### config.mk
export PLATFORM = asap7
export DESIGN_NAME = oled_cmd_fifo
export DESIGN_NICKNAME = d
export VERILOG_FILES = /design/src/rtl/oled_pkg.sv /design/src/rtl/oled_fifo_ram.sv /design/src/rtl/oled_cmd_fifo.sv
export SDC_FILE = /design/constraint.sdc
export NUM_CORES = 1
export LEC_CHECK = 0
export BUFFER_PORTS_ARGS = -buffer_cell BUFx2_ASAP7_75t_R
export CAP_MARGIN = 20
export CORE_ASPECT_RATIO = 2
export CORE_UTILIZATION = 48
export CORNER = BC
export CTS_CLUSTER_DIAMETER = 5
export DETAILED_ROUTE_END_ITERATION = 8
export PLACE_DENSITY = 0.66
export SETUP_SLACK_MARGIN = 40.0
export SLEW_MARGIN = 20
export SYNTH_ARGS = -nofsm -noshare
export SYNTH_HDL_FRONTEND = slang
export SYNTH_SLANG_ARGS = --single-unit
export TNS_END_PERCENT = 100
### constraint.sdc
# times in ps, capacitances in fF
create_clock -name clk -period 400 [get_ports clk]
set_input_delay 120 -clock clk [delete_from_list [all_inputs] [get_ports clk]]
set_output_delay 120 -clock clk [all_outputs]
set_load 1 [all_outputs]
### src/rtl/oled_pkg.sv
// Shared types and SSD1331 power-on command bytes for the OLED command FIFO.
// The preload table is used only when OLED_CMD_FIFO_PRELOAD_EN is defined.
package oled_pkg;

  localparam int unsigned INIT_LEN = 12;

  // Unlock, display off, remap, normal mode, mux ratio, master config,
  // deactivate scroll, display on.
  localparam logic [7:0] INIT_SEQ [INIT_LEN] = '{
    8'hFD, 8'h12, 8'hAE, 8'hA0, 8'h72, 8'hA4,
    8'hA8, 8'h3F, 8'hAD, 8'h8E, 8'h2E, 8'hAF
  };

  typedef struct packed {
    logic       dc;
    logic [7:0] data;
  } fifo_entry_t;

endpackage

### src/rtl/oled_fifo_ram.sv
// Single-clock FIFO storage: one write port, one asynchronous read port.
// With OLED_CMD_FIFO_PRELOAD_EN defined, reset loads INIT_SEQ as commands.
module oled_fifo_ram
  import oled_pkg::*;
#(
  parameter int DATA_WIDTH = 8,
  parameter int DEPTH      = 64,
  localparam int AW        = $clog2(DEPTH),
  localparam int W         = DATA_WIDTH + 1
) (
  input  logic          clk,
`ifdef OLED_CMD_FIFO_PRELOAD_EN
  input  logic          rst_n,
`endif
  input  logic          we,
  input  logic [AW-1:0] waddr,
  input  logic [W-1:0]  wdata,
  input  logic [AW-1:0] raddr,
  output logic [W-1:0]  rdata
);

  logic [W-1:0] mem [DEPTH];

`ifdef OLED_CMD_FIFO_PRELOAD_EN
  always_ff @(posedge clk) begin
    if (!rst_n) begin
      for (int unsigned i = 0; i < INIT_LEN; i++) begin
        mem[AW'(i)] <= {1'b0, DATA_WIDTH'(INIT_SEQ[i])};
      end
    end else if (we) begin
      mem[waddr] <= wdata;
    end
  end
`else
  always_ff @(posedge clk) begin
    if (we) begin
      mem[waddr] <= wdata;
    end
  end
`endif

  assign rdata = mem[raddr];

endmodule

### src/rtl/oled_cmd_fifo.sv
// First-word fall-through command/data FIFO for an SSD1331 OLED controller.
// Optional power-on command preload: define OLED_CMD_FIFO_PRELOAD_EN.
module oled_cmd_fifo
  import oled_pkg::*;
#(
  parameter int DATA_WIDTH = 8,
  parameter int FIFO_DEPTH = 64,
  parameter int AF_THRESH  = FIFO_DEPTH - 4,
  parameter int AE_THRESH  = 4,
  localparam int CW        = $clog2(FIFO_DEPTH + 1)
) (
  input  logic                  clk,
  input  logic                  rst_n,
  input  logic                  flush,
  input  logic                  wr_valid,
  output logic                  wr_ready,
  input  logic [DATA_WIDTH-1:0] wr_data,
  input  logic                  wr_dc,
  output logic                  rd_valid,
  input  logic                  rd_ready,
  output logic [DATA_WIDTH-1:0] rd_data,
  output logic                  rd_dc,
  output logic [CW-1:0]         count,
  output logic                  full,
  output logic                  empty,
  output logic                  almost_full,
  output logic                  almost_empty,
  output logic                  overflow,
  output logic                  underflow,
  input  logic                  err_clr
);

  localparam int PW = $clog2(FIFO_DEPTH);

`ifdef OLED_CMD_FIFO_PRELOAD_EN
  if (INIT_LEN > FIFO_DEPTH) begin : g_init_len_check
    $error("oled_cmd_fifo: INIT_LEN exceeds FIFO_DEPTH");
  end
  localparam int unsigned RST_COUNT = INIT_LEN;
`else
  localparam int unsigned RST_COUNT = 0;
`endif
  localparam int unsigned RST_WPTR = RST_COUNT % FIFO_DEPTH;

  logic [PW-1:0] wr_ptr_q, wr_ptr_d;
  logic [PW-1:0] rd_ptr_q, rd_ptr_d;
  logic [CW-1:0] count_q, count_d;
  logic          overflow_q, overflow_d;
  logic          underflow_q, underflow_d;
  logic          wr_fire, rd_fire;
  logic [DATA_WIDTH:0] head;

  function automatic logic [PW-1:0] ptr_inc(input logic [PW-1:0] p);
    return (p == PW'(FIFO_DEPTH - 1)) ? '0 : p + PW'(1);
  endfunction

  always_comb begin
    full         = (count_q == CW'(FIFO_DEPTH));
    empty        = (count_q == '0);
    almost_full  = (32'(count_q) >= 32'(AF_THRESH));
    almost_empty = (32'(count_q) <= 32'(AE_THRESH));
    wr_ready     = !full;
    rd_valid     = !empty;
    wr_fire      = wr_valid && wr_ready;
    rd_fire      = rd_valid && rd_ready;
  end

  always_comb begin
    wr_ptr_d    = wr_ptr_q;
    rd_ptr_d    = rd_ptr_q;
    count_d     = count_q;
    overflow_d  = overflow_q;
    underflow_d = underflow_q;

    // Clear first so a same-cycle error event wins over err_clr.
    if (err_clr) begin
      overflow_d  = 1'b0;
      underflow_d = 1'b0;
    end
    if (wr_valid && full) overflow_d = 1'b1;
    if (rd_ready && empty) underflow_d = 1'b1;

    if (flush) begin
      wr_ptr_d = '0;
      rd_ptr_d = '0;
      count_d  = '0;
    end else begin
      if (wr_fire) wr_ptr_d = ptr_inc(wr_ptr_q);
      if (rd_fire) rd_ptr_d = ptr_inc(rd_ptr_q);
      if (wr_fire && !rd_fire) begin
        count_d = count_q + CW'(1);
      end else if (rd_fire && !wr_fire) begin
        count_d = count_q - CW'(1);
      end
    end
  end

  always_ff @(posedge clk) begin
    if (!rst_n) begin
      wr_ptr_q    <= PW'(RST_WPTR);
      rd_ptr_q    <= '0;
      count_q     <= CW'(RST_COUNT);
      overflow_q  <= 1'b0;
      underflow_q <= 1'b0;
    end else begin
      wr_ptr_q    <= wr_ptr_d;
      rd_ptr_q    <= rd_ptr_d;
      count_q     <= count_d;
      overflow_q  <= overflow_d;
      underflow_q <= underflow_d;
    end
  end

  oled_fifo_ram #(
    .DATA_WIDTH (DATA_WIDTH),
    .DEPTH      (FIFO_DEPTH)
  ) u_ram (
    .clk   (clk),
`ifdef OLED_CMD_FIFO_PRELOAD_EN
    .rst_n (rst_n),
`endif
    .we    (wr_fire && !flush),
    .waddr (wr_ptr_q),
    .wdata ({wr_dc, wr_data}),
    .raddr (rd_ptr_q),
    .rdata (head)
  );

  assign rd_data   = head[DATA_WIDTH-1:0];
  assign rd_dc     = head[DATA_WIDTH];
  assign count     = count_q;
  assign overflow  = overflow_q;
  assign underflow = underflow_q;

endmodule

======== Word-level counts from Yosys, hierarchy flattened ========
Memory sizes are Yosys's and may differ from the RTL's. A register that Yosys moved wholly into a read port is not among the register bits.
Index checks and enable logic that the tools add are counted.
word-level totals
  register bits ........................... 21
  bits in writable memories ............... 576
  input bits .............................. 15
  output and inout bits ................... 24
  memories ................................ 1
operators by class
  $add $sub $neg .......................... 4
  magnitude comparators ................... 2
  equality and inequality tests ........... 3
  muxes and demuxes ....................... 11
  bitwise operators ....................... 1
  reductions and logical operators ........ 17
memories
  memory     depth  width  read ports  clocked after Yosys merged registers in  wr ports  line                 RTL
  u_ram.mem  64     9      1           1                                        1         oled_fifo_ram.sv:22  logic [W-1:0] mem [DEPTH];
operator list
  cell                                                 number
  2-to-1 mux 6 bit                                     4
  2-to-1 mux 7 bit                                     2
  adder 6 x 1 -> 6 bit, second input constant          2
  == test 6 bit, second input constant                 2
  adder 7 x 1 -> 7 bit, second input constant          1
  == test 7 bit, second input constant                 1
  >= comparator 7 x 6 -> 1 bit, second input constant  1
  <= comparator 7 x 3 -> 1 bit, second input constant  1
  logical AND 1 bit                                    7
  zero test 7 bit                                      1
  subtractor 7 x 1 -> 7 bit, second input constant     1
  nonzero test 2 bit                                   3
  zero test 1 bit                                      5
  2-to-1 mux 1 bit                                     5
  OR reduction 2 bit                                   1
  inverter 1 bit                                       1

======== Depth between registers and ports, before layout ========
Gate-level depths: netlist (run 1).
  depth in word-level cells ............... 7
  gate-level depth with buffers ........... 14
  depth with buffers taken out ............ 11

======== Cells and area by module ========
Synthesis (run 1) repeated with hierarchy kept, for this count alone.
unflattened totals
  cell total of the unflattened synthesis .. 3240
  area, all modules ....................... 408.065 um^2
by module, submodules not included
  module         instances  cells an instance  area each (um^2)  sequential area each (um^2)
  oled_fifo_ram  1          3082               388.499           167.962
  oled_cmd_fifo  1          158                19.566            6.124

======== Worst setup path before layout (run 1) ========
Ideal clock, no wire load.
  kind .................................... register to output
  start point ............................. reg (tool-made name)
  end point ............................... out rd_data[2]
  arrival ................................. 223.7 ps
  slack ................................... 56.3 ps
  stages on the path, launching flop included .. 9
  path buffers ............................ 3
  cells stage by stage .................... DFFHQNx1 -> BUFx2 -> BUFx2 -> BUFx2 -> NAND2x1 -> OA211x2 -> OR5x1 -> OA211x2 -> AO31x2
RTL lines
  item       line                 RTL
  to (decl)  oled_cmd_fifo.sv:21  output logic [DATA_WIDTH-1:0] rd_data,

==> flow_summary.json, run 1 <==
{
  "crit_arrival_ps": 338,
  "yosysWarningCount": 1,
  "fillCellCount": 4134,
  "maxSlewHeadroom_pct": 40.4,
  "cts_root_buffer": "BUFx8",
  "route.m4.wl_um": 796,
  "fin_crit_ps": 458,
  "clock_skew_ps": 9.51,
  "die_y_um": 43.3,
  "grt_pass1_wl_um": 15300,
  "crit_type": "reg2out",
  "diodes": 0,
  "ctsHoldBuffers": 0,
  "hp-start": "u_ram.mem[9][2]$_DFFE_PP_",
  "drtAntennaViolNets": 0,
  "critPathLaunchType": "register",
  "r2r-end": "u_ram.mem[48][5]$_DFFE_PP_",
  "drt-pass1-iter-count": 4,
  "dp_cells": 3395,
  "drive_gt1_share_pct": 26.5,
  "routed-wl-m3_um": 6280,
  "rsz0062_at_grt": "true",
  "ys_seq_area_share_pct": 42.9,
  "synth_nets": 3257,
  "layout.cells.non_filler": 3498,
  "max_freq_ghz": 2.18,
  "insertion_delay_ps": 77,
  "start_util_pct": 48.5,
  "wl_m2_um": 3230,
  "violations": "setup timing",
  "wl_per_cell_um": 3.09,
  "grt_max_degree": 48,
  "dpl_cell_area_um2": 409,
  "clk_pin_slew_worst_paths_ps": 12,
  "cts_tree": "built",
  "dp_hpwl_um": 7390,
  "status": "complete, but fails checks",
  "min_to": "u_ram.mem[9][2]$_DFFE_PP_",
  "syn_area_um2": 409,
  "max-vdd-ir-drop_mv": 5.37,
  "whs_ps": 45.0,
  "critPathCaptureType": "output pin",
  "area_growth_pct": 6.75,
  "post-route-drc-count": 0,
  "drt_iter0_drc": 680,
  "critical_path_required_ps": 280,
  "ios": 39,
  "synth_top_cell_by_area": "DFFHQNx1",
  "holdPathStages": 2,
  "die-area_um2": 981,
  "finalNetCount": 3175,
  "yosysUniqueCellTypes": 42,
  "clockBufferDepth": 3,
  "synth_cells": 3241,
  "gp_congestion": 0.609,
  "overflow": 0,
  "layout_setup_ws_ps": -57.9,
  "cap_violations": 0,
  "tightestPinTransition_ps": 191,
  "pre_cts_slack_ps": 12.5,
  "p_per_area_nw_per_um2": 11600,
  "rrSetupSlack_ps": 79,
  "yosys_register_bits": 603,
  "synth.most_common_cell": "DFFHQNx1",
  "finalCritPeriodShare_pct": 114,
  "ys.flop_type": "DFFHQNx1",
  "setup_viol": 9,
  "worstReg2RegStart": "count[2]$_SDFFE_PP0P_",
  "cts_buffers": 43,
  "dr_total_vias": 28600,
  "grt_pass1_vias": 25600,
  "worstRegToRegCells": 8,
  "fin_area_um2": 437,
  "final-hold-violation-count": 0,
  "grtUsageTotal_pct": 12.8,
  "synthTopCellsByArea": "DFFHQNx1 43%, NAND2x1 11%, AO21x1 9.3%",
  "die_x_um": 22.7,
  "avgViaCountPerCell": 8.17,
  "num_rows": 152,
  "io_buffers": 38,
  "leakage_uw": 0.318,
  "htreeDepth": 2,
  "async_flop_share_pct": 0,
  "cp_max_fo": 16,
  "synth_top_cells_by_count": "603 x DFFHQNx1, 505 x NAND2x1, 433 x AO21x1, 305 x INVx1, 261 x OA211x2",
  "hold_class": "reg2reg",
  "wl_um": 10800,
  "synth.top_cell.area_share_pct": 42.9,
  "core-area_um2": 844,
  "cts.sink_count": 603,
  "syn_area_per_cell_um2": 0.126,
  "drv_slew": 0
}
## layout make-up
cell class / instances / area, µm² / share of cell area (%)
flip-flops and latches: 603 / 176 / 40.2
multi-input cells: 2046 / 198 / 45.2
repair buffers: 156 / 18.8 / 4.30
inverters: 309 / 13.7 / 3.13
well taps: 304 / 8.86 / 2.03
clock inverters: 24 / 5.53 / 1.26
clock buffers: 56 / 16.7 / 3.83
## where the power goes
group | internal [µW] | total, µW | switching (µW)
logic | 208 | 458 | 250
clock network | 1260 | 2280 | 1020
registers | 2310 | 2340 | 23.7
## logic make-up (layout without fill, tap and decap cells)
kind of cell,Yosys count,in the layout,synth area share (%)
flops,603,603,42.9
buf+inv,592,545,8.87
fa+ha+maj,1,1,0.0498
simple gates,1056,1056,23.5
compound gates,978,978,24.2
xor+xnor,11,11,0.431
## cell usage in the layout, fill, tap and decap left out, drive strengths merged
master,instances
OR4,25
AND3,185
AOI21,2
OA21,247
OAI22,2
AO221,1
NAND3,2
OAI21,2
OR3,14
AO32,10
CKINVDC,11
OR5,48
OR2,7
DFFHQN,603
NAND2,514
FA,1
INV,322
AOI211,3
NOR2,203
AO31,4
OA33,2
AND4,10
AO21,435
AO33,7
AND2,44
AND5,4
XOR2,1
OA211,261
BUF,212
OA222,1
XNOR2,10
OA31,1
## worst max-delay path, stage by stage, from the launching register on
cell      delay [ps]
DFFHQNx3          61
INVx6             17
BUFx12f           17
NAND2x1           11
OA211x2           32
OR5x1             37
AO33x2            35
AO21x1            20
BUFx3             15
## per-layer routing
metal,GRT usage [%],share of wire (%),vias to the layer above
M1,-,-,10700
M2,23.4,30,16000
M3,31.6,58,1658
M4,1.55,7.4,186
M5,4.29,4.6,2
M6,0,0,2
M7,0.102,0.083,-
## through the flow
step | power, µW | utilization [%] | TNS (ps)
floorplan | 2750 | - | 0
global placement | 2830 | 48.5 | 0
detailed placement | 2830 | 48.5 | 0
CTS | 5070 | 51.6 | -477
global route | 5150 | 51.8 | -539
finish | 5070 | 51.8 | -480
## flip-flops by register name, summed over array words and instances, names as in the netlist, named ones only
name	flops
u_ram.mem	576
count	7
rd_ptr_q	6
wr_ptr_q	6
overflow	1
underflow	1
## worst max-delay path by stage
stage                             to  slack, ps
after global routing      rd_data[5]        -62
after floorplan           rd_data[2]         56
after detailed placement  rd_data[6]         13
after global placement    rd_data[6]         12
final                     rd_data[6]        -58
after CTS                 rd_data[1]        -55
## timing repair
item,in CTS,in global routing
setup buffers,10,2
setup endpoints to repair,10,10
pin swaps,14,19
gates resized for setup,43,21
cloned,5,6
endpoints found under the hold margin,0,0
Power figures use the tool's default switching activity.
==> run 2, diff against run 1 <==
--- a/config.mk
+++ b/config.mk
@@ -12,7 +12,7 @@
 export CORNER = BC
 export CTS_CLUSTER_DIAMETER = 5
 export DETAILED_ROUTE_END_ITERATION = 8
-export PLACE_DENSITY = 0.66
+export PLACE_DENSITY_LB_ADDON = 0.12
 export SETUP_SLACK_MARGIN = 40.0
 export SLEW_MARGIN = 20
 export SYNTH_ARGS = -nofsm -noshare
==> flow_summary.json, run 2 (synthesis gave the netlist of run 1 again) <==
{
  "gp_congestion": 0.596,
  "dp_hpwl_um": 7410,
  "crit_type": "reg2out",
  "fillCellCount": 4271,
  "slowest_delay_ps": 51,
  "path_cells": "INVx1, AND2x2, BUFx3, OA211x2, OR5x1, AO33x2, AO21x1, BUFx2",
  "avgViaCountPerCell": 8.09,
  "post-route-drc-count": 0,
  "layout_setup_ws_ps": -59.8,
  "critPathLaunchType": "register",
  "io_buffers": 38,
  "drt_iter0_drc": 610,
  "finalNetCount": 3166,
  "die_x_um": 22.7,
  "grt_pass1_wl_um": 15500,
  "cts_tree": "built",
  "final-hold-violation-count": 0,
  "ctsHoldBuffers": 0,
  "setup_viol": 9,
  "cts.sink_count": 603,
  "multiInputGateArea_um2": 198,
  "pre_cts_slack_ps": 20.2,
  "overflow": 0,
  "grt_max_degree": 42,
  "leakage_uw": 0.314,
  "clockBufferDepth": 3,
  "drv_slew": 0,
  "clock_skew_ps": 9.17,
  "grtUsageTotal_pct": 13.0,
  "violations": "setup timing",
  "drt-pass1-iter-count": 4,
  "layout_common_cells": "598 x DFFHQNx1, 502 x NAND2x1, 431 x AO21x1",
  "crit_slowest_cell": "DFFHQNx2",
  "cts_root_buffer": "BUFx8",
  "die_y_um": 43.3,
  "wl_per_cell_um": 3.08,
  "core-area_um2": 844,
  "htreeDepth": 2,
  "fin_crit_ps": 460,
  "area_growth_pct": 6.32,
  "tightestPinTransition_ps": 203,
  "max-vdd-ir-drop_mv": 5.61,
  "critPathCaptureType": "output pin",
  "rsz0062_at_grt": "true",
  "top_register": "u_ram.mem",
  "dp_cells": 3400,
  "num_rows": 152,
  "p_per_area_nw_per_um2": 11800,
  "drtAntennaViolNets": 0,
  "clk_pin_slew_worst_paths_ps": 13,
  "critical_path_required_ps": 280,
  "finalCritPeriodShare_pct": 115,
  "ios": 39,
  "timing.critical_path.buf_inv": 3,
  "cp_max_fo": 18,
  "wl_um": 10700,
  "cts_buffers": 46,
  "drive_gt1_share_pct": 26.6,
  "max_freq_ghz": 2.18,
  "start_util_pct": 48.5,
  "path_delay_family": "compound AO/OA/AOI/OAI gates",
  "maxSlewHeadroom_pct": 36.6,
  "dr_total_vias": 28300,
  "status": "complete, but fails checks",
  "final_common_cell": "DFFHQNx1",
  "die-area_um2": 981,
  "diodes": 0,
  "cap_violations": 0,
  "hold_class": "reg2reg",
  "largest_reg_flops": 576,
  "layout.cells.non_filler": 3491,
  "final_util_pct": 51.6,
  "regArea_um2": 176,
  "insertion_delay_ps": 77,
  "crit_arrival_ps": 340,
  "grt_pass1_vias": 25400
}
[run 2: cell types whose count changed in the layout (fill, tap and decap cells not counted), sizes merged]
cell | before | now
INV | 322 | 320
BUF | 212 | 207
[run 2: what timing repair did]
item                       4_1_cts  5_1_grt
resized for setup               40       11
pin swaps                        4       14
gates cloned                     0        1
setup buffers                    3        2
setup endpoints to repair       10       10
[run 2: worst min-delay path: stages, from the launching register on]
cell and delay, ps:
DFFHQNx1 35, INVx1 7, AO21x1 15
[run 2: stage by stage]
step                      instance area (µm²)  hold WS, ps  power [µW]  setup TNS [ps]
after floorplan                           409         43.3        2750               0
after global placement                    409         44.5        2840               0
after detailed placement                  409         44.4        2840               0
after CTS                                 434         45.2        5160            -471
after global routing                      435         45.4        5250            -563
final                                     435         45.3        5150            -493
[run 2: layer usage]
layer	global-route usage, %	vias to the layer above	routed length [µm]
M7	0	-	0
M3	32.1	1387	6240
M6	0	0	3
M5	3.05	2	339
M2	25.0	16000	3480
M4	1.50	160	684
M1	-	10700	-
[run 2: worst paths after layout]
| check | startpoint | end | slack (ps) | cells after the start |
|---|---|---|---|---|
| min | u_ram.mem[57][1]$_DFFE_PP_ | u_ram.mem[57][1]$_DFFE_PP_ | 45 | 2 |
| min reg2reg | u_ram.mem[57][1]$_DFFE_PP_ | u_ram.mem[57][1]$_DFFE_PP_ | 45 | 2 |
| max reg2reg | count[2]$_SDFFE_PP0P_ | u_ram.mem[60][5]$_DFFE_PP_ | 81 | 8 |
| max | register | rd_data[6] | -60 | 8 |
[run 2: final cells by class]
type | count | area share [%]
Multi-Input combinational cell | 2046 | 45.5
Sequential cell | 603 | 40.4
Clock buffer | 63 | 4.19
Timing Repair Buffer | 144 | 3.60
Inverter | 309 | 3.14
Tap cell | 304 | 2.04
Clock inverter | 22 | 1.17
[run 2: power by group]
part	total [µW]	switching, µW	internal, µW
combinational	441	245	196
clock	2380	1020	1350
sequential	2340	23.4	2310
total	5150	1290	3860
